This run uses the ASAP7 PDK with modified .lib files. The gates' delay, capacitance and power values were changed, so the results differ from those of the original ASAP7. The other PDK files (.lef, .gds, wire RC) are unchanged.

`src/rtl/rr_arbiter_ctrl_pkg.sv`:
```
// Shared flow-control definitions: state encodings and default sizing for the
// round-robin FIFO arbiter and anything that decodes its state output.
package rr_arbiter_ctrl_pkg;

    localparam int unsigned DEF_N    = 4;
    localparam int unsigned DEF_SELW = 2;
    localparam int unsigned DEF_CNTW = 16;

    typedef enum logic [2:0] {
        ST_INIT   = 3'b000,
        ST_IDLE   = 3'b001,
        ST_ACTIVE = 3'b010,
        ST_PAUSE  = 3'b011,
        ST_ERROR  = 3'b100
    } state_t;

endpackage

```
`src/rtl/rr_arbiter_ctrl_pick.sv`:
```
// Round-robin priority picker: first non-empty source at or above rr_ptr,
// wrapping modulo N, returned as a one-hot grant plus its index.
module rr_pick
    import rr_arbiter_ctrl_pkg::*;
#(
    parameter int unsigned N    = DEF_N,
    parameter int unsigned SELW = DEF_SELW
) (
    input  logic [N-1:0]    empty,
    input  logic [SELW-1:0] rr_ptr,
    output logic [N-1:0]    grant,
    output logic [SELW-1:0] idx,
    output logic            valid
);

    int unsigned     pos;
    logic [SELW-1:0] cand;

    always_comb begin
        grant = '0;
        idx   = '0;
        valid = 1'b0;
        pos   = '0;
        cand  = '0;
        for (int unsigned k = 0; k < N; k++) begin
            pos  = (32'(rr_ptr) + k) % N;
            cand = SELW'(pos);
            if (!valid && !empty[cand]) begin
                valid       = 1'b1;
                idx         = cand;
                grant[cand] = 1'b1;
            end
        end
    end

endmodule

```
`src/rtl/rr_arbiter_ctrl.sv`:
```
// Round-robin arbiter moving words from N source FIFOs into one destination
// FIFO, with back-pressure pause, sticky overflow error and a push counter.
module rr_arbiter_ctrl
    import rr_arbiter_ctrl_pkg::*;
#(
    parameter int unsigned N    = DEF_N,
    parameter int unsigned SELW = DEF_SELW,
    parameter int unsigned CNTW = DEF_CNTW
) (
    input  logic            clk,
    input  logic            reset,
    input  logic            iniciar,
    input  logic [N-1:0]    empty,
    input  logic            almost_full,
    input  logic            full,
    output logic [N-1:0]    pop,
    output logic            push,
    output logic [SELW-1:0] sel,
    output logic [2:0]      estado,
    output logic            idle,
    output logic            pausa,
    output logic            error_full,
    output logic [CNTW-1:0] xfer_count
);

    state_t          state, next_state;
    logic [SELW-1:0] rr_ptr, next_ptr;
    logic [N-1:0]    pick_grant;
    logic [SELW-1:0] pick_idx;
    logic            pick_valid;
    logic            any_ready, overflow, grant_en;

    rr_pick #(.N(N), .SELW(SELW)) u_pick (
        .empty  (empty),
        .rr_ptr (rr_ptr),
        .grant  (pick_grant),
        .idx    (pick_idx),
        .valid  (pick_valid)
    );

    assign any_ready = ~&empty;
    assign overflow  = push && full && (state != ST_INIT);
    // No new read is started on an overflow cycle: its word could never be written.
    assign grant_en  = (state == ST_ACTIVE) && !overflow && !almost_full && pick_valid;
    assign pop       = grant_en ? pick_grant : '0;
    assign next_ptr  = (pick_idx == SELW'(N - 1)) ? '0 : pick_idx + 1'b1;

    always_comb begin
        next_state = state;
        unique case (state)
            ST_INIT:   if (iniciar) next_state = ST_IDLE;
            ST_IDLE: begin
                if (overflow)       next_state = ST_ERROR;
                else if (any_ready) next_state = almost_full ? ST_PAUSE : ST_ACTIVE;
            end
            ST_ACTIVE: begin
                if (overflow)         next_state = ST_ERROR;
                else if (almost_full) next_state = ST_PAUSE;
                else if (!any_ready)  next_state = ST_IDLE;
            end
            ST_PAUSE: begin
                if (overflow)         next_state = ST_ERROR;
                else if (!almost_full) next_state = any_ready ? ST_ACTIVE : ST_IDLE;
            end
            ST_ERROR:  next_state = ST_ERROR;
            default:   next_state = ST_INIT;
        endcase
    end

    always_ff @(posedge clk) begin
        if (reset) begin
            state      <= ST_INIT;
            rr_ptr     <= '0;
            push       <= 1'b0;
            sel        <= '0;
            xfer_count <= '0;
        end else begin
            state <= next_state;
            push  <= grant_en;
            if (grant_en) begin
                sel    <= pick_idx;
                rr_ptr <= next_ptr;
            end
            if (push && state != ST_ERROR) xfer_count <= xfer_count + 1'b1;
        end
    end

    assign estado     = state;
    assign idle       = (state == ST_IDLE);
    assign pausa      = (state == ST_PAUSE);
    assign error_full = (state == ST_ERROR);

endmodule

```
`config.mk`:
```
export PLATFORM = asap7
export DESIGN_NAME = rr_arbiter_ctrl
export DESIGN_NICKNAME = d
export VERILOG_FILES = /design/src/rtl/rr_arbiter_ctrl_pkg.sv /design/src/rtl/rr_arbiter_ctrl_pick.sv /design/src/rtl/rr_arbiter_ctrl.sv
export SDC_FILE = /design/constraint.sdc
export NUM_CORES = 1
export LEC_CHECK = 0
export BC_NLDM_LIB_FILES = /design/modified/asap7sc7p5t_AO_RVT_FF_nldm_211120.lib /design/modified/asap7sc7p5t_INVBUF_RVT_FF_nldm_220122.lib /design/modified/asap7sc7p5t_OA_RVT_FF_nldm_211120.lib /design/modified/asap7sc7p5t_SIMPLE_RVT_FF_nldm_211120.lib /design/modified/asap7sc7p5t_SEQ_RVT_FF_nldm_220123.lib
export BUFFER_PORTS_ARGS = -buffer_cell BUFx4_ASAP7_75t_R
export CORE_ASPECT_RATIO = 2
export CORE_MARGIN = 1
export CORE_UTILIZATION = 30
export CORNER = BC
export DETAILED_ROUTE_END_ITERATION = 12
export PLACE_DENSITY = 0.48
export RECOVER_POWER = 25
export SLEW_MARGIN = 20
export SYNTH_ARGS = -nofsm -noshare
export SYNTH_HDL_FRONTEND = slang
export SYNTH_SLANG_ARGS = --single-unit
```
`constraint.sdc`:
```
# times in ps, capacitances in fF
create_clock -name clk -period 313 [get_ports clk]
set_input_delay 62.6 -clock clk [delete_from_list [all_inputs] [get_ports clk]]
set_output_delay 62.6 -clock clk [all_outputs]
set_load 2 [all_outputs]
```
`asap7_excerpts/config.mk`:
```
# From asap7/config.mk (excerpt)
# The design's config.mk overrides what is set with ?=.
export DONT_USE_CELLS          = *x1p*_ASAP7* *xp*_ASAP7*
export DONT_USE_CELLS          += SDF* ICG*
export IO_PLACER_H             ?= M4
export IO_PLACER_V             ?= M5
export MIN_ROUTING_LAYER       ?= M2
export MIN_CLK_ROUTING_LAYER   ?= M4
export MAX_ROUTING_LAYER       ?= M7
```
`asap7_excerpts/tech.lef`:
```
# From asap7/lef/asap7_tech_1x_201209.lef (excerpt)
LAYER M1
  TYPE ROUTING ;
  DIRECTION VERTICAL ;
  PITCH 0.036 ;
  WIDTH 0.018 ;
END M1
LAYER M2
  TYPE ROUTING ;
  DIRECTION HORIZONTAL ;
  WIDTH 0.018 ;
  PITCH 0.045 0.036 ;
END M2
LAYER M3
  TYPE ROUTING ;
  DIRECTION VERTICAL ;
  PITCH 0.036 ;
  WIDTH 0.018 ;
END M3
LAYER M4
  TYPE ROUTING ;
  DIRECTION HORIZONTAL ;
  PITCH 0.048 ;
  WIDTH 0.024 ;
END M4
LAYER M5
  TYPE ROUTING ;
  DIRECTION VERTICAL ;
  PITCH 0.048 ;
  WIDTH 0.024 ;
END M5
LAYER M6
  TYPE ROUTING ;
  DIRECTION HORIZONTAL ;
  PITCH 0.064 ;
  WIDTH 0.032 ;
END M6
LAYER M7
  TYPE ROUTING ;
  DIRECTION VERTICAL ;
  PITCH 0.064 ;
  WIDTH 0.032 ;
  TYPE ROUTING ;
  DIRECTION VERTICAL ;
END M7
# From asap7/lef/asap7sc7p5t_28_R_1x_220121a.lef (excerpt)
SITE asap7sc7p5t
  CLASS CORE ;
  SIZE 0.054 BY 0.270 ;
END asap7sc7p5t
```
`asap7_excerpts/setRC.tcl`:
```
# From asap7/setRC.tcl (excerpt)
# kohm/um and fF/um, for estimates until the routed wires are extracted.
set_layer_rc -layer M2 -resistance 4.62311E-02 -capacitance 1.84542E-01
set_layer_rc -layer M3 -resistance 3.63251E-02 -capacitance 1.53955E-01
set_layer_rc -layer M4 -resistance 2.03083E-02 -capacitance 1.89434E-01
set_layer_rc -layer M5 -resistance 1.93005E-02 -capacitance 1.71593E-01
set_layer_rc -layer M6 -resistance 1.18619E-02 -capacitance 1.76146E-01
set_layer_rc -layer M7 -resistance 1.25311E-02 -capacitance 1.47030E-01
set_wire_rc -signal -resistance 3.23151E-02 -capacitance 1.73323E-01
set_wire_rc -clock -resistance 5.13971E-02 -capacitance 1.44549E-01
```
`asap7_excerpts/modified/cells.lib`:
```
/* modified .lib: these are not the original PDK's values */
/* Excerpt of the modified library that the flow read. Cells: for some kinds of gate, the type with
   the most instances after synthesis of run 1. Some cells of the worst setup path after layout of
   run 1 are included. Delay tables are given for some arcs of that path, cut to the rows and
   columns near its slews and loads. Of an arc's conditions, only those that set its delay on the
   path are kept. The other tables are samples, cut to their first index points. All files have the
   units and conditions of the first. Other cells, attributes and tables are omitted. */
/* /design/modified/asap7sc7p5t_AO_RVT_FF_nldm_211120.lib (modified) */
library (asap7sc7p5t_AO_RVT_FF_nldm_211120) {
  delay_model : table_lookup;
  capacitive_load_unit (1,ff);
  leakage_power_unit : "1pW";
  time_unit : "1ps";
  voltage_unit : "1V";
  nom_voltage : 0.77;
  lu_table_template (delay_template_7x7_x1) {
    variable_1 : input_net_transition;
    variable_2 : total_output_net_capacitance;
  }
  cell (AO21x1_ASAP7_75t_R) {
    area : 0.08748;
    leakage_power () {
      value : 49.2091;
    }
    pin (Y) {
      direction : output;
      function : "(A1 * A2) + (B)";
      timing () {
        related_pin : "A1";
        timing_sense : positive_unate;
        timing_type : combinational;
        cell_rise (delay_template_7x7_x1) {
          index_1 ("5, 10, 20");
          index_2 ("0.72, 1.44");
          values ( \
            "11.8133, 13.9926", \
            "12.6544, 14.8373", \
            "14.0471, 16.2699" \
          );
        }
      }
    }
    pin (A1) {
      direction : input;
      capacitance : 0.564207;
    }
    pin (A2) {
      direction : input;
      capacitance : 0.577097;
    }
    pin (B) {
      direction : input;
      capacitance : 0.577361;
    }
  }
}
/* /design/modified/asap7sc7p5t_INVBUF_RVT_FF_nldm_220122.lib (modified) */
library (asap7sc7p5t_INVBUF_RVT_FF_nldm_211120) {
  lu_table_template (delay_template_7x7_x1) {
    variable_1 : input_net_transition;
    variable_2 : total_output_net_capacitance;
  }
  cell (BUFx2_ASAP7_75t_R) {
    area : 0.0729;
    leakage_power () {
      value : 33.9217;
    }
    pin (Y) {
      direction : output;
      function : "A";
    }
    pin (A) {
      direction : input;
      capacitance : 0.605894;
    }
  }
  cell (BUFx4_ASAP7_75t_R) {
    area : 0.10206;
    pin (Y) {
      direction : output;
      function : "A";
      timing () {
        related_pin : "A";
        timing_sense : positive_unate;
        timing_type : combinational;
        cell_fall (delay_template_7x7_x1) {
          index_1 ("5, 10, 20");
          index_2 ("2.88, 5.76");
          values ( \
            "17.4315, 19.7914", \
            "18.8167, 21.2198", \
            "22.008, 24.397" \
          );
        }
      }
    }
    pin (A) {
      direction : input;
      capacitance : 0.611064;
    }
  }
  cell (INVx1_ASAP7_75t_R) {
    area : 0.04374;
    leakage_power () {
      value : 24.7883;
    }
    pin (Y) {
      direction : output;
      function : "!A";
      timing () {
        related_pin : "A";
        timing_sense : negative_unate;
        timing_type : combinational;
        cell_fall (delay_template_7x7_x1) {
          index_1 ("20, 40");
          index_2 ("0.72, 1.44, 2.88");
          values ( \
            "6.3996, 8.73777, 12.3487", \
            "8.04188, 11.1944, 16.0771" \
          );
        }
      }
    }
    pin (A) {
      direction : input;
      capacitance : 0.622182;
    }
  }
}
/* /design/modified/asap7sc7p5t_OA_RVT_FF_nldm_211120.lib (modified) */
library (asap7sc7p5t_OA_RVT_FF_nldm_211120) {
  lu_table_template (delay_template_7x7_x1) {
    variable_1 : input_net_transition;
    variable_2 : total_output_net_capacitance;
  }
  power_lut_template (power_template_7x7_x1) {
    variable_1 : input_transition_time;
    variable_2 : total_output_net_capacitance;
  }
  cell (OA211x2_ASAP7_75t_R) {
    area : 0.11664;
    pin (Y) {
      direction : output;
      function : "(A1 * B * C) + (A2 * B * C)";
      timing () {
        related_pin : "C";
        timing_sense : positive_unate;
        timing_type : combinational;
        when : "(A1 * A2 * B)";
        cell_fall (delay_template_7x7_x1) {
          index_1 ("20, 40");
          index_2 ("1.44, 2.88");
          values ( \
            "22.6854, 24.7605", \
            "27.7227, 29.7991" \
          );
        }
      }
    }
    pin (A1) {
      direction : input;
      capacitance : 0.649399;
    }
    pin (A2) {
      direction : input;
      capacitance : 0.684503;
    }
    pin (B) {
      direction : input;
      capacitance : 0.52442;
    }
    pin (C) {
      direction : input;
      capacitance : 0.536713;
    }
  }
  cell (OA21x2_ASAP7_75t_R) {
    area : 0.10206;
    leakage_power () {
      value : 71.0358;
    }
    pin (Y) {
      direction : output;
      function : "(A1 * B) + (A2 * B)";
      internal_power () {
        related_pin : "B";
        when : "(!A1 * A2)";
        rise_power (power_template_7x7_x1) {
          index_1 ("5, 10, 20");
          index_2 ("1.44, 2.88, 5.76");
          values ( \
            "0.358182, 0.374758, 0.393229", \
            "0.348449, 0.363925, 0.383378", \
            "0.340603, 0.351678, 0.3585" \
          );
        }
      }
    }
    pin (A1) {
      direction : input;
      capacitance : 0.742028;
    }
    pin (A2) {
      direction : input;
      capacitance : 0.778188;
    }
    pin (B) {
      direction : input;
      capacitance : 0.763585;
    }
  }
}
/* /design/modified/asap7sc7p5t_SIMPLE_RVT_FF_nldm_211120.lib (modified) */
library (asap7sc7p5t_SIMPLE_RVT_FF_nldm_250407) {
  lu_table_template (delay_template_7x7) {
    variable_1 : input_net_transition;
    variable_2 : total_output_net_capacitance;
  }
  power_lut_template (power_template_7x7) {
    variable_1 : input_transition_time;
    variable_2 : total_output_net_capacitance;
  }
  cell (AND2x2_ASAP7_75t_R) {
    area : 0.08748;
    cell_leakage_power : 66.7143;
    leakage_power () {
      value : 66.7143;
    }
    pin (Y) {
      direction : output;
      function : "(A * B)";
      internal_power () {
        related_pin : "B";
        rise_power (power_template_7x7) {
          index_1 ("5, 10, 20");
          index_2 ("1.44, 2.88, 5.76");
          values ( \
            "0.733392, 0.757883, 0.781455", \
            "0.722302, 0.743709, 0.769667", \
            "0.708346, 0.721587, 0.749391" \
          );
        }
      }
    }
    pin (A) {
      direction : input;
      capacitance : 0.520285;
    }
    pin (B) {
      direction : input;
      capacitance : 0.53085;
    }
  }
  cell (AND4x1_ASAP7_75t_R) {
    area : 0.10206;
    pin (Y) {
      direction : output;
      function : "(A * B * C * D)";
      timing () {
        related_pin : "B";
        timing_sense : positive_unate;
        timing_type : combinational;
        cell_fall (delay_template_7x7) {
          index_1 ("5, 10");
          index_2 ("5.76, 11.52");
          values ( \
            "15.0497, 23.7216", \
            "16.153, 24.8267" \
          );
        }
      }
    }
    pin (A) {
      direction : input;
      capacitance : 0.604983;
    }
    pin (B) {
      direction : input;
      capacitance : 0.56475;
    }
    pin (C) {
      direction : input;
      capacitance : 0.563142;
    }
    pin (D) {
      direction : input;
      capacitance : 0.579652;
    }
  }
  cell (NAND2x1_ASAP7_75t_R) {
    area : 0.08748;
    cell_leakage_power : 32.13;
    leakage_power () {
      value : 32.13;
    }
    pin (Y) {
      direction : output;
      function : "(!A) + (!B)";
      timing () {
        related_pin : "A";
        timing_sense : negative_unate;
        timing_type : combinational;
        cell_rise (delay_template_7x7) {
          index_1 ("5, 10");
          index_2 ("0.72, 1.44");
          values ( \
            "7.21209, 9.0742", \
            "8.7364, 10.6096" \
          );
        }
      }
    }
    pin (A) {
      direction : input;
      capacitance : 1.03582;
    }
    pin (B) {
      direction : input;
      capacitance : 1.03733;
    }
  }
  cell (NOR2x1_ASAP7_75t_R) {
    area : 0.08748;
    cell_leakage_power : 36.6983;
    leakage_power () {
      value : 36.6983;
    }
    pin (Y) {
      direction : output;
      function : "(!A * !B)";
      timing () {
        related_pin : "A";
        timing_sense : negative_unate;
        timing_type : combinational;
        cell_rise (delay_template_7x7) {
          index_1 ("5, 10");
          index_2 ("0.72, 1.44, 2.88");
          values ( \
            "4.8051, 6.14292, 8.75952", \
            "5.6682, 7.04872, 9.67841" \
          );
        }
      }
    }
    pin (A) {
      direction : input;
      capacitance : 1.38359;
    }
    pin (B) {
      direction : input;
      capacitance : 1.40232;
    }
  }
  cell (OR3x1_ASAP7_75t_R) {
    area : 0.08748;
    cell_leakage_power : 28.3946;
    leakage_power () {
      value : 28.3946;
    }
    pin (Y) {
      direction : output;
      function : "(A) + (B) + (C)";
      timing () {
        related_pin : "A";
        timing_sense : positive_unate;
        timing_type : combinational;
        cell_rise (delay_template_7x7) {
          index_1 ("5, 10");
          index_2 ("0.72, 1.44, 2.88");
          values ( \
            "7.78871, 9.41156, 12.4533", \
            "8.88592, 10.5108, 13.5584" \
          );
        }
      }
    }
    pin (A) {
      direction : input;
      capacitance : 0.797508;
    }
    pin (B) {
      direction : input;
      capacitance : 0.748088;
    }
    pin (C) {
      direction : input;
      capacitance : 0.788447;
    }
  }
  cell (XNOR2x2_ASAP7_75t_R) {
    area : 0.16038;
    cell_leakage_power : 61.746;
    leakage_power () {
      value : 61.746;
    }
    pin (Y) {
      direction : output;
      function : "(A * B) + (!A * !B)";
      timing () {
        related_pin : "A";
        timing_sense : non_unate;
        timing_type : combinational;
        cell_rise (delay_template_7x7) {
          index_1 ("5, 10");
          index_2 ("1.44, 2.88");
          values ( \
            "21.7721, 24.1528", \
            "22.9852, 25.3717" \
          );
        }
      }
    }
    pin (A) {
      direction : input;
      capacitance : 1.34198;
    }
    pin (B) {
      direction : input;
      capacitance : 1.25778;
    }
  }
}
/* /design/modified/asap7sc7p5t_SEQ_RVT_FF_nldm_220123.lib (modified) */
library (asap7sc7p5t_SEQ_RVT_FF_nldm_220123) {
  lu_table_template (delay_template_7x7) {
    variable_1 : input_net_transition;
    variable_2 : total_output_net_capacitance;
  }
  power_lut_template (passive_power_template_7x1) {
    variable_1 : input_transition_time;
  }
  cell (DFFHQNx1_ASAP7_75t_R) {
    area : 0.2916;
    leakage_power () {
      value : 61.7862;
    }
    pin (QN) {
      direction : output;
      function : "IQN";
      timing () {
        related_pin : "CLK";
        timing_sense : non_unate;
        timing_type : rising_edge;
        cell_rise (delay_template_7x7) {
          index_1 ("5, 10, 20");
          index_2 ("0.72, 1.44");
          values ( \
            "21.6031, 23.7352", \
            "22.6098, 24.7164", \
            "24.2507, 26.384" \
          );
        }
      }
    }
    pin (CLK) {
      direction : input;
      capacitance : 0.485469;
      internal_power () {
        when : "(!D * !QN)";
        fall_power (passive_power_template_7x1) {
          index_1 ("5, 10, 20");
          values ( \
            "0.905123, 0.897817, 0.891314" \
          );
        }
      }
    }
    pin (D) {
      direction : input;
      capacitance : 0.577855;
    }
    ff (IQN,IQNN) {
      clocked_on : "CLK";
      next_state : "!D";
    }
  }
}
```
The following results are with the modified .lib, not the original.
Use of the excerpt's cells after synthesis of run 1
{"cell": "INVx1", "n": 31, "total_area_um2": 1.356}
{"cell": "DFFHQNx1", "n": 24, "total_area_um2": 6.998}
{"cell": "OA21x2", "n": 17, "total_area_um2": 1.735}
{"cell": "AND2x2", "n": 17, "total_area_um2": 1.487}
{"cell": "OA211x2", "n": 10, "total_area_um2": 1.166}
{"cell": "OR3x1", "n": 10, "total_area_um2": 0.875}
{"cell": "AO21x1", "n": 7, "total_area_um2": 0.612}
{"cell": "BUFx2", "n": 7, "total_area_um2": 0.510}
{"cell": "NAND2x1", "n": 5, "total_area_um2": 0.437}
{"cell": "XNOR2x2", "n": 4, "total_area_um2": 0.642}
{"cell": "NOR2x1", "n": 4, "total_area_um2": 0.350}
{"cell": "AND4x1", "n": 3, "total_area_um2": 0.306}
{"cell": "types not in the excerpt (15)", "n": 49, "total_area_um2": 5.336}
{"cell": "all cells", "n": 188, "total_area_um2": 21.812}

Cell delays on the worst setup path of the routed design of run 1
Loads are pin plus wire capacitance. Wire resistance can move a delay away from a plain table lookup.
{"block": "layout_launch", "kind": "input to output", "port_arrival_ps": 62.6}
{"cell": "BUFx4", "pins": "A->Y", "edge_in_out": "rise->rise", "wire_delay_in_ps": 0.0, "in_slew_ps": 0.1, "load_cap_fF": 8.51, "arc_delay_ps": 19.0, "t_out_ps": 81.7}
{"cell": "AND4x1", "pins": "B->Y", "edge_in_out": "rise->rise", "wire_delay_in_ps": 0.8, "in_slew_ps": 17.5, "load_cap_fF": 4.50, "arc_delay_ps": 22.6, "t_out_ps": 105.0}
{"cell": "INVx1", "pins": "A->Y", "edge_in_out": "rise->fall", "wire_delay_in_ps": 0.3, "in_slew_ps": 22.0, "load_cap_fF": 0.63, "arc_delay_ps": 6.2, "t_out_ps": 111.6}
{"cell": "AND4x1", "pins": "B->Y", "edge_in_out": "fall->fall", "wire_delay_in_ps": 0.0, "in_slew_ps": 7.2, "load_cap_fF": 6.99, "arc_delay_ps": 16.7, "t_out_ps": 128.3}
{"cell": "OA211x2", "pins": "C->Y", "edge_in_out": "fall->fall", "wire_delay_in_ps": 1.3, "in_slew_ps": 25.9, "load_cap_fF": 0.85, "arc_delay_ps": 23.3, "t_out_ps": 152.9}
{"cell": "BUFx4", "pins": "A->Y", "edge_in_out": "fall->fall", "wire_delay_in_ps": 0.1, "in_slew_ps": 6.9, "load_cap_fF": 2.15, "arc_delay_ps": 17.3, "t_out_ps": 170.3}
{"block": "layout_capture", "arrival_time_ps": 170.5, "t_required_ps": 250.4, "setup_slack_ps": 79.9}

The following results are with the modified .lib, not the original.
==> results of run 1 <==
## stage by stage
| step | instances | util [%] | cell area (µm²) | total power (µW) |
|---|---|---|---|---|
| final | 307 | 38.86 | 27.67 | 328.1 |
| after global routing | 307 | 38.86 | 27.67 | 336.8 |
| after CTS | 307 | 38.96 | 27.75 | 333.3 |
| after detailed placement | 303 | 38.29 | 27.26 | 248.1 |
| after global placement | 303 | 38.29 | 27.26 | 248.5 |
| after floorplan | 188 | - | 21.81 | 232.4 |
## cell families (layout without fill, tap and decap cells)
family                 count (synthesis)  in the layout  share of synthesized area (%)
AO/OA/AOI/OAI                         51             51                          26.14
XOR/XNOR                               4              4                          2.941
buffers and inverters                 42             73                          10.56
flip-flops                            24             24                          32.09
AND/OR/NAND/NOR                       67             67                          28.28
## state kept, by name (all words and copies together) (netlist names)
signal      cells
push            1
estado          3
sel             2
xfer_count     16
rr_ptr          2
## power groups by stage
stage | Combinational [µW] | Clock, µW | Sequential [µW]
2_1_floorplan | 73.7 | 0 | 159
3_3_place_gp | 83.2 | 0 | 165
3_5_place_dp | 82.9 | 0 | 165
4_1_cts | 83.1 | 90.5 | 160
5_1_grt | 84.1 | 92.9 | 160
6_report | 81.0 | 87.6 | 159
## layout by cell type (no fill, tap or decap)
cell / n
NAND2x1: 5
OR2x2: 6
AO33x2: 2
OR3x4: 2
OAI21x1: 10
NOR2x1: 4
AOI21x1: 3
AND3x2: 1
AND2x2: 18
BUFx4: 40
AND3x1: 13
AND4x1: 3
AO21x1: 7
BUFx8: 1
DFFHQNx1: 24
OR3x1: 10
OA211x2: 10
AOI22x1: 1
OR5x1: 2
OR4x1: 3
XNOR2x2: 4
INVx1: 32
AO211x2: 1
OA21x2: 17
## worst max-delay path, stage by stage
cell and delay [ps]:
BUFx4 19, AND4x1 23, INVx1 6, AND4x1 17
OA211x2 23, BUFx4 17
## final timing paths
path | slack, ps | startpoint | cells after the start | to
worst max-delay path | 80 | empty[2] | 6 | pop[0]
worst min-delay path | 31 | xfer_count[15]$_SDFFE_PP0P_ | 2 | xfer_count[15]$_SDFFE_PP0P_
worst max register to register | 130 | estado[1]$_SDFFE_PP0P_ | 5 | xfer_count[10]$_SDFFE_PP0P_
worst min register to register | 31 | xfer_count[15]$_SDFFE_PP0P_ | 2 | xfer_count[15]$_SDFFE_PP0P_
## per-layer routing
layer  share of wire (%)  wire length, µm  vias to the layer above
M3                    59              285                       60
M5                   4.5               22                        0
M6                     0                0                        0
M1                     -                -                      696
M4                   4.3               21                       21
M2                    32              155                      855
M7                     0                0                        -
## final cells by class
cell class,instances,area [µm²]
clock buffer,4,0.4811
inverter,32,1.400
tap,88,2.566
timing repair buffer,37,3.776
multi-input combinational,122,12.45
fill,397,43.54
sequential,24,6.998
==> results.yml, run 1 <==
outcome:
  status: "completed"
drt:
  drtPass1Iterations: 3
  viasPerCell: 5.316
  num_vias: 1632
  avgRoutedWirePerCell_um: 1.580
  drt_iter0_drc: 28
  totalWireLength_um: 485
  antenna_left: 0
  drc: 0
power_and_ir_drop:
  power.switching_uw: 74.95
  leakage_uw: 0.009174
  ir_drop_mv: 2.942
  power_density_nw_per_um2: 11860
  clkPwrFrac_pct: 26.7
  p_sw_share_pct: 22.84
  p_int_uw: 253.2
  power.share.sequential_pct: 48.6
  pwr-share-comb_pct: 24.7
placed_design:
  place_congestion: 0.5656
  place_ws_ps: 80.41
  dp_hpwl_um: 393.9
  port_buffers: 37
flow_run:
  cap_violations: 0
timing:
  finalHoldViolations: 0
  finalCriticalPeriod_ps: 233.1
  grt_setup_unrepaired: "no"
  final.setup.tns_ps: 0
  final_max_slew_viol_count: 0
  fin_worst_skew_ps: 1.620
  hold_slack_ps: 30.55
  max_freq_mhz: 4290
  period_share_pct: 74.47
  relSlewSlack_pct: 70.10
  setup_viol: 0
  tightestPinTransition_ps: 95.68
  final.setup.worst_slack_ps: 79.91
yosys:
  synth_top_area_cell: "DFFHQNx1"
  async_reset_ff_share_pct: 0
  yosysTopAreaCellShare_pct: 32.09
  yosys_warnings: 1
  synth_ff_type: "DFFHQNx1"
  yosysSeqAreaShare_pct: 32.09
  synth.area.top_cells: "DFFHQNx1 (32%), OA21x2 (8.0%), AND2x2 (6.8%), INVx1 (6.2%), OA211x2 (5.3%)"
  netlist_top_cells_count: "INVx1 (31), DFFHQNx1 (24), AND2x2 (17), OA21x2 (17), AND3x1 (13)"
  synth_nets: 197
  postSynthCellCount: 188
  synth_most_common_cell: "INVx1"
  synth_seq_cells: 24
  synth.avg_cell_area_um2: 0.1160
  yosysUniqueCellTypes: 27
  synth_area_um2: 21.81
grt:
  grt_max_degree: 23
  use_m3_pct: 13.99
  grtUsagem2_pct: 8.212
  grtUsagem4_pct: 1.188
  grt_pass1_wl_um: 776
  grt-busiest-layer: "M3"
  track_usage_pct: 5.443
  grt_pass1_vias: 1699
  grt_overflow_total: 0
critical_path:
  cp-end-kind: "output pin"
  cp.required_ps: 250
  crit_path_start_kind: "primary input"
  worst-path-max-fanout: 9
  crit_type: "primary input to output pin"
  arrival_ps: 170
clock_tree:
  cts_sinks: 24
  tritoncts: "built"
  ctsHoldBuffers: 0
  clock_latency_ps: 37
  root_buffer: "BUFx4"
  cts_setup_buffers: 0
  path_clk_slew_ps: 17
  cts_buffer_depth: 2
  cts_resized: 0
  numCtsBuffers: 3
  htree_levels: 1
final_layout:
  drive_above_1_share_pct: 46.58
  antenna_cells: 0
  nNetsFinal: 229
  area_growth_pct: 26.87
floorplan:
  pin_count: 38
  dieArea_um2: 112.9
  core_area_um2: 71.21
  die_w_um: 8.029
  die_h_um: 14.06
  num_rows: 44
  initial_core_util_pct: 30.63
min_path:
  min_path_type: "flip-flop to flip-flop"
No activity file was read; power rests on OpenSTA's default activity.
==> run 2: changes to the inputs <==
- ABC_AREA: default -> 1
- PLACE_DENSITY: 0.48 -> 0.49
- clock period: 313 -> 213 ps (I/O delays scaled with it)
The following results are with the modified .lib, not the original.
==> results.yml, run 2 <==
clock_tree:
  numCtsBuffers: 3
  tritoncts: "built"
  root_buffer: "BUFx4"
  cts_sinks: 24
  cts_buffer_depth: 2
  htree_levels: 1
  path_clk_slew_ps: 17
  clock_latency_ps: 37
  ctsHoldBuffers: 0
critical_path:
  crit_type: "flip-flop to output pin"
  reg2reg_from: "rr_ptr[0]$_SDFFE_PP0P_"
  critPathMaxStageDelay_ps: 29
  crit_start: "rr_ptr[0]$_SDFFE_PP0P_"
  arrival_ps: 185
  crit_path_start_kind: "flip-flop"
  worst-path-max-fanout: 6
  cp-end-kind: "output pin"
  path_buf_inv: 3
  crit_family: "compound AO/OA/AOI/OAI gates"
  path_cells: "BUFx6f > AND2x4 > NOR2x2 > INVx4 > AND2x4 > OAI21x1 > NOR2x1 > OA21x2 > OA21x2 > BUFx6f"
  cp.required_ps: 170
  crit_slowest_cell: "DFFHQNx1"
floorplan:
  die_w_um: 8.681
  initial_core_util_pct: 30.48
  die_h_um: 15.36
  dieArea_um2: 133.4
  core_area_um2: 87.87
  num_rows: 49
  pin_count: 38
drt:
  totalWireLength_um: 579
  drtPass1Iterations: 3
  avgRoutedWirePerCell_um: 1.500
  viasPerCell: 5.155
  drc: 0
  drt_iter0_drc: 15
  antenna_left: 0
  num_vias: 1990
yosys:
  yosysUniqueCellTypes: 30
  yosys_warnings: 1
  async_reset_ff_share_pct: 0
  synth.area.top_cells: "DFFHQNx1 (26%), NOR2x1 (11%), AND3x1 (9.5%), OA21x2 (6.1%), NAND2x1 (5.9%)"
  synth_ff_type: "DFFHQNx1"
  postSynthCellCount: 238
  netlist_top_cells_count: "INVx1 (34), NOR2x1 (34), AND3x1 (29)"
  synth_seq_cells: 24
  synth_nets: 247
  synth.avg_cell_area_um2: 0.1125
  synth_area_um2: 26.78
  yosysSeqAreaShare_pct: 26.13
  synth_top_area_cell: "DFFHQNx1"
  yosysTopAreaCellShare_pct: 26.13
grt:
  grt_pass1_vias: 2065
  grtUsagem2_pct: 8.326
  use_m3_pct: 15.10
  track_usage_pct: 5.596
  grt-busiest-layer: "M3"
  grtUsagem4_pct: 0.8565
  grt_max_degree: 21
  grt_pass1_wl_um: 930
  grt_overflow_total: 0
final_layout:
  layout_common_cells: "BUFx4 (36), INVx1 (35), NOR2x1 (30)"
  area_growth_pct: 30.70
  largest_register_ffs: 16
  largest-register: "xfer_count"
  finalNonFillerCells: 386
  drive_above_1_share_pct: 38.89
  final_common_cell: "BUFx4"
  nNetsFinal: 298
  antenna_cells: 0
timing:
  max_freq_mhz: 4388
  final_max_slew_viol_count: 0
  finalCriticalPeriod_ps: 227.9
  relSlewSlack_pct: 68.95
  final.setup.worst_slack_ps: -14.89
  finalHoldViolations: 0
  fin_worst_skew_ps: 1.876
  hold_slack_ps: 21.43
  final.setup.tns_ps: -51.36
  setup_viol: 4
  period_share_pct: 107.0
  grt_setup_unrepaired: "yes"
  tightestPinTransition_ps: 99.37
min_path:
  min_path_type: "primary input to flip-flop"
  hold_path.startpoint: "reset"
power_and_ir_drop:
  pwr-share-comb_pct: 50.8
  ir_drop_mv: 4.295
  clkPwrFrac_pct: 16.7
  p_sw_share_pct: 32.03
  leakage_uw: 0.01314
  power.share.sequential_pct: 32.4
  p_int_uw: 520.6
  power.switching_uw: 245.4
  power_uw: 766.0
  power_density_nw_per_um2: 21880
placed_design:
  place_congestion: 0.5205
  place_ws_ps: 2.986
  dp.cells: 375
  dp_hpwl_um: 495.4
  port_buffers: 37
outcome:
  status: "finished with violations"
  violations: "negative setup slack"
flow_run:
  cap_violations: 0
## run 2: cell count changes after synthesis, moves of 6 or more
cell     delta
OR3x1      -10
AND3x1     +16
OR2x2       -6
NOR2x1     +30
NAND2x1    +13
OA211x2     -8
## run 2: power groups by stage
stage,combinational (µW),clock [µW],sequential (µW)
global route,403,136,249
detailed placement,358,0,255
finish,389,128,248
floorplan,294,0,253
global placement,357,0,256
CTS,391,131,248
## run 2: per-stage QoR
step,area (µm²),util [%]
final,35.01,39.84
after CTS,34.99,39.82
after floorplan,26.78,-
after global placement,33.37,37.98
after detailed placement,33.37,37.98
after global routing,35.01,39.84
## run 2: path summary, 6_finish.rpt
kind / cells past startpoint / to / slack [ps]
hold reg to reg: 1 / xfer_count[3]$_SDFFE_PP0P_ / 28
setup reg to reg: 11 / rr_ptr[1]$_SDFFE_PP0P_ / 54
hold / removal: 2 / xfer_count[14]$_SDFFE_PP0P_ / 21
setup / recovery: 10 / pop[3] / -15
## run 2: repair_timing
action                                  4_1_cts  5_1_grt
pin swaps                                    10        9
endpoints found under the setup margin        4        4
gates cloned                                  0        0
resized for setup                            12        2
setup buffers                                 7        0
hold endpoints to repair                      0        0
## run 2: metal layers
layer  wire length, µm  part of all wire [%]
M7                   0                     0
M6                   0                     0
M5                  21                   3.6
M4                  20                   3.5
M3                 365                    63
M2                 171                    30
## run 2: cell type report
type                    count  area (µm²)
repair buffers             54       5.453
multi-input cells         165       17.18
clock buffers               4      0.4811
well taps                  98       2.858
inverters                  41       2.041
fillers                   502       52.87
flip-flops and latches     24       6.998
## run 2: kinds of logic (layout without fill, tap and decap cells)
group	count (synthesis)	in the layout	synth area share, %
and+or+nand+nor	117	117	42.08
buffers and inverters	49	99	11.54
AOI/OAI and AO/OA	48	48	20.25
DFF	24	24	26.13
==> run 3: changes to the inputs <==
- PLACE_DENSITY: 0.49 -> 0.47
- clock period: 213 -> 280 ps (I/O delays scaled with it)
The following results are with the modified .lib, not the original.
==> results.yml, run 3 (synthesis results as in run 2) <==
grt:
  grt_max_degree: 21
  track_usage_pct: 5.592
  grt_pass1_vias: 1991
  grt_overflow_total: 0
  grt_pass1_wl_um: 934
outcome:
  status: "completed"
final_layout:
  final_common_cell: "BUFx4"
  antenna_cells: 0
  layout_common_cells: "BUFx4 (40), INVx1 (35), NOR2x1 (34)"
  area_growth_pct: 23.63
  drive_above_1_share_pct: 34.18
  largest_register_ffs: 16
  fin_util_pct: 37.68
  nNetsFinal: 285
  design_area_um2: 33.11
  largest-register: "xfer_count"
power_and_ir_drop:
  p_sw_share_pct: 32.63
  p_int_uw: 367.9
  leakage_uw: 0.01188
  ir_drop_mv: 3.405
  clkPwrFrac_pct: 18.0
  power.share.sequential_pct: 34.9
  pwr-share-comb_pct: 47.1
  power.switching_uw: 178.2
  power_density_nw_per_um2: 16490
timing:
  final_max_slew_viol_count: 0
  max_freq_mhz: 3687
  setup_viol: 0
  grt_setup_unrepaired: "no"
  final.setup.worst_slack_ps: 8.808
  fin_worst_skew_ps: 1.876
  tightestPinTransition_ps: 100.3
  relSlewSlack_pct: 68.65
  finalHoldViolations: 0
  period_share_pct: 96.85
  finalCriticalPeriod_ps: 271.2
  final.setup.tns_ps: 0
clock_tree:
  clock_latency_ps: 37
  cts_sinks: 24
  htree_levels: 1
  ctsHoldBuffers: 0
  cts_setup_buffers: 0
  cts_buffer_depth: 2
  numCtsBuffers: 3
  path_clk_slew_ps: 17
  root_buffer: "BUFx4"
  tritoncts: "built"
  cts_resized: 0
floorplan:
  die_w_um: 8.681
  core_area_um2: 87.87
  num_rows: 49
  dieArea_um2: 133.4
  initial_core_util_pct: 30.48
  pin_count: 38
  die_h_um: 15.36
critical_path:
  crit_type: "flip-flop to output pin"
  crit_path_start_kind: "flip-flop"
  cp.required_ps: 224
  critPathMaxStageDelay_ps: 37
  crit_top_cell: "OA21x2"
  crit_slowest_cell: "DFFHQNx1"
  arrival_ps: 215
  worst-path-max-fanout: 7
  path_cells: "BUFx3 > AND2x2 > NOR2x1 > AND2x2 > NOR2x1 > AND3x1 > OA21x2 > OA21x2 > OA21x2 > BUFx4"
  cp-end-kind: "output pin"
drt:
  num_vias: 2007
  drt_iter0_drc: 23
  drtPass1Iterations: 2
  totalWireLength_um: 590
  viasPerCell: 5.381
  avgRoutedWirePerCell_um: 1.582
  antenna_left: 0
  drc: 0
placed_design:
  placed_area_um2: 32.73
  port_buffers: 37
  place_congestion: 0.5312
  place_ws_ps: 32.20
  dp_hpwl_um: 508.7
flow_run:
  cap_violations: 0
min_path:
  min_path_type: "flip-flop to flip-flop"
## run 3: cell count changes in the layout (fill, tap and decap cells not counted)
cell and delta:
AND2x2 +5, AND2x4 -5, AND3x1 +1, AND3x2 -1
BUFx2 +1, BUFx3 -12, BUFx4 +4, BUFx4f -3
BUFx6f -3, NOR2x1 +4, NOR2x2 -4
## run 3: layer usage
| layer | global-route usage [%] | vias to the layer above | routed length (µm) |
|---|---|---|---|
| M2 | 8.530 | 1057 | 176 |
| M4 | 1.040 | 31 | 25 |
| M1 | - | 845 | - |
| M3 | 14.47 | 74 | 357 |
| M7 | 0 | - | 0 |
| M5 | 2.612 | 0 | 31 |
| M6 | 0 | 0 | 0 |
## run 3: worst paths after layout
check | start | to | slack [ps] | depth (start not counted)
max | rr_ptr[0]$_SDFFE_PP0P_ | pop[3] | 9 | 10
min | xfer_count[3]$_SDFFE_PP0P_ | xfer_count[3]$_SDFFE_PP0P_ | 28 | 1
max reg2reg | rr_ptr[0]$_SDFFE_PP0P_ | rr_ptr[1]$_SDFFE_PP0P_ | 118 | 10
min reg2reg | xfer_count[3]$_SDFFE_PP0P_ | xfer_count[3]$_SDFFE_PP0P_ | 28 | 1
## run 3: power groups by stage
stage                     Combinational (µW)  Clock, µW  Sequential, µW
after global routing                     266        104             191
after floorplan                          224          0             193
after CTS                                260        100             191
final                                    257       98.1             191
after global placement                   260          0             197
after detailed placement                 260          0             197
## run 3: cell type report
cell class / count / area (µm²)
Tap cell: 98 / 2.858
Clock buffer: 4 / 0.4811
Multi-Input combinational cell: 165 / 16.64
Sequential cell: 24 / 6.998
Timing Repair Buffer: 41 / 4.097
Inverter: 41 / 2.041
Fill cell: 513 / 54.76
## run 3: stage by stage
step	total power, µW	std cells	hold WS (ps)
final	546.1	373	27.85
after global placement	457.1	369	27.38
after CTS	551.2	373	28.18
after global routing	561.0	373	29.76
after floorplan	416.4	238	26.34
after detailed placement	456.6	369	27.76
## run 3: worst max-delay path, delay by kind of cell, from the launching register on
| kind | cells | cell delay (ps) |
|---|---|---|
| flops | 1 | 37 |
| compound gates | 3 | 35 |
| simple gates | 5 | 62 |
| buf+inv | 2 | 40 |
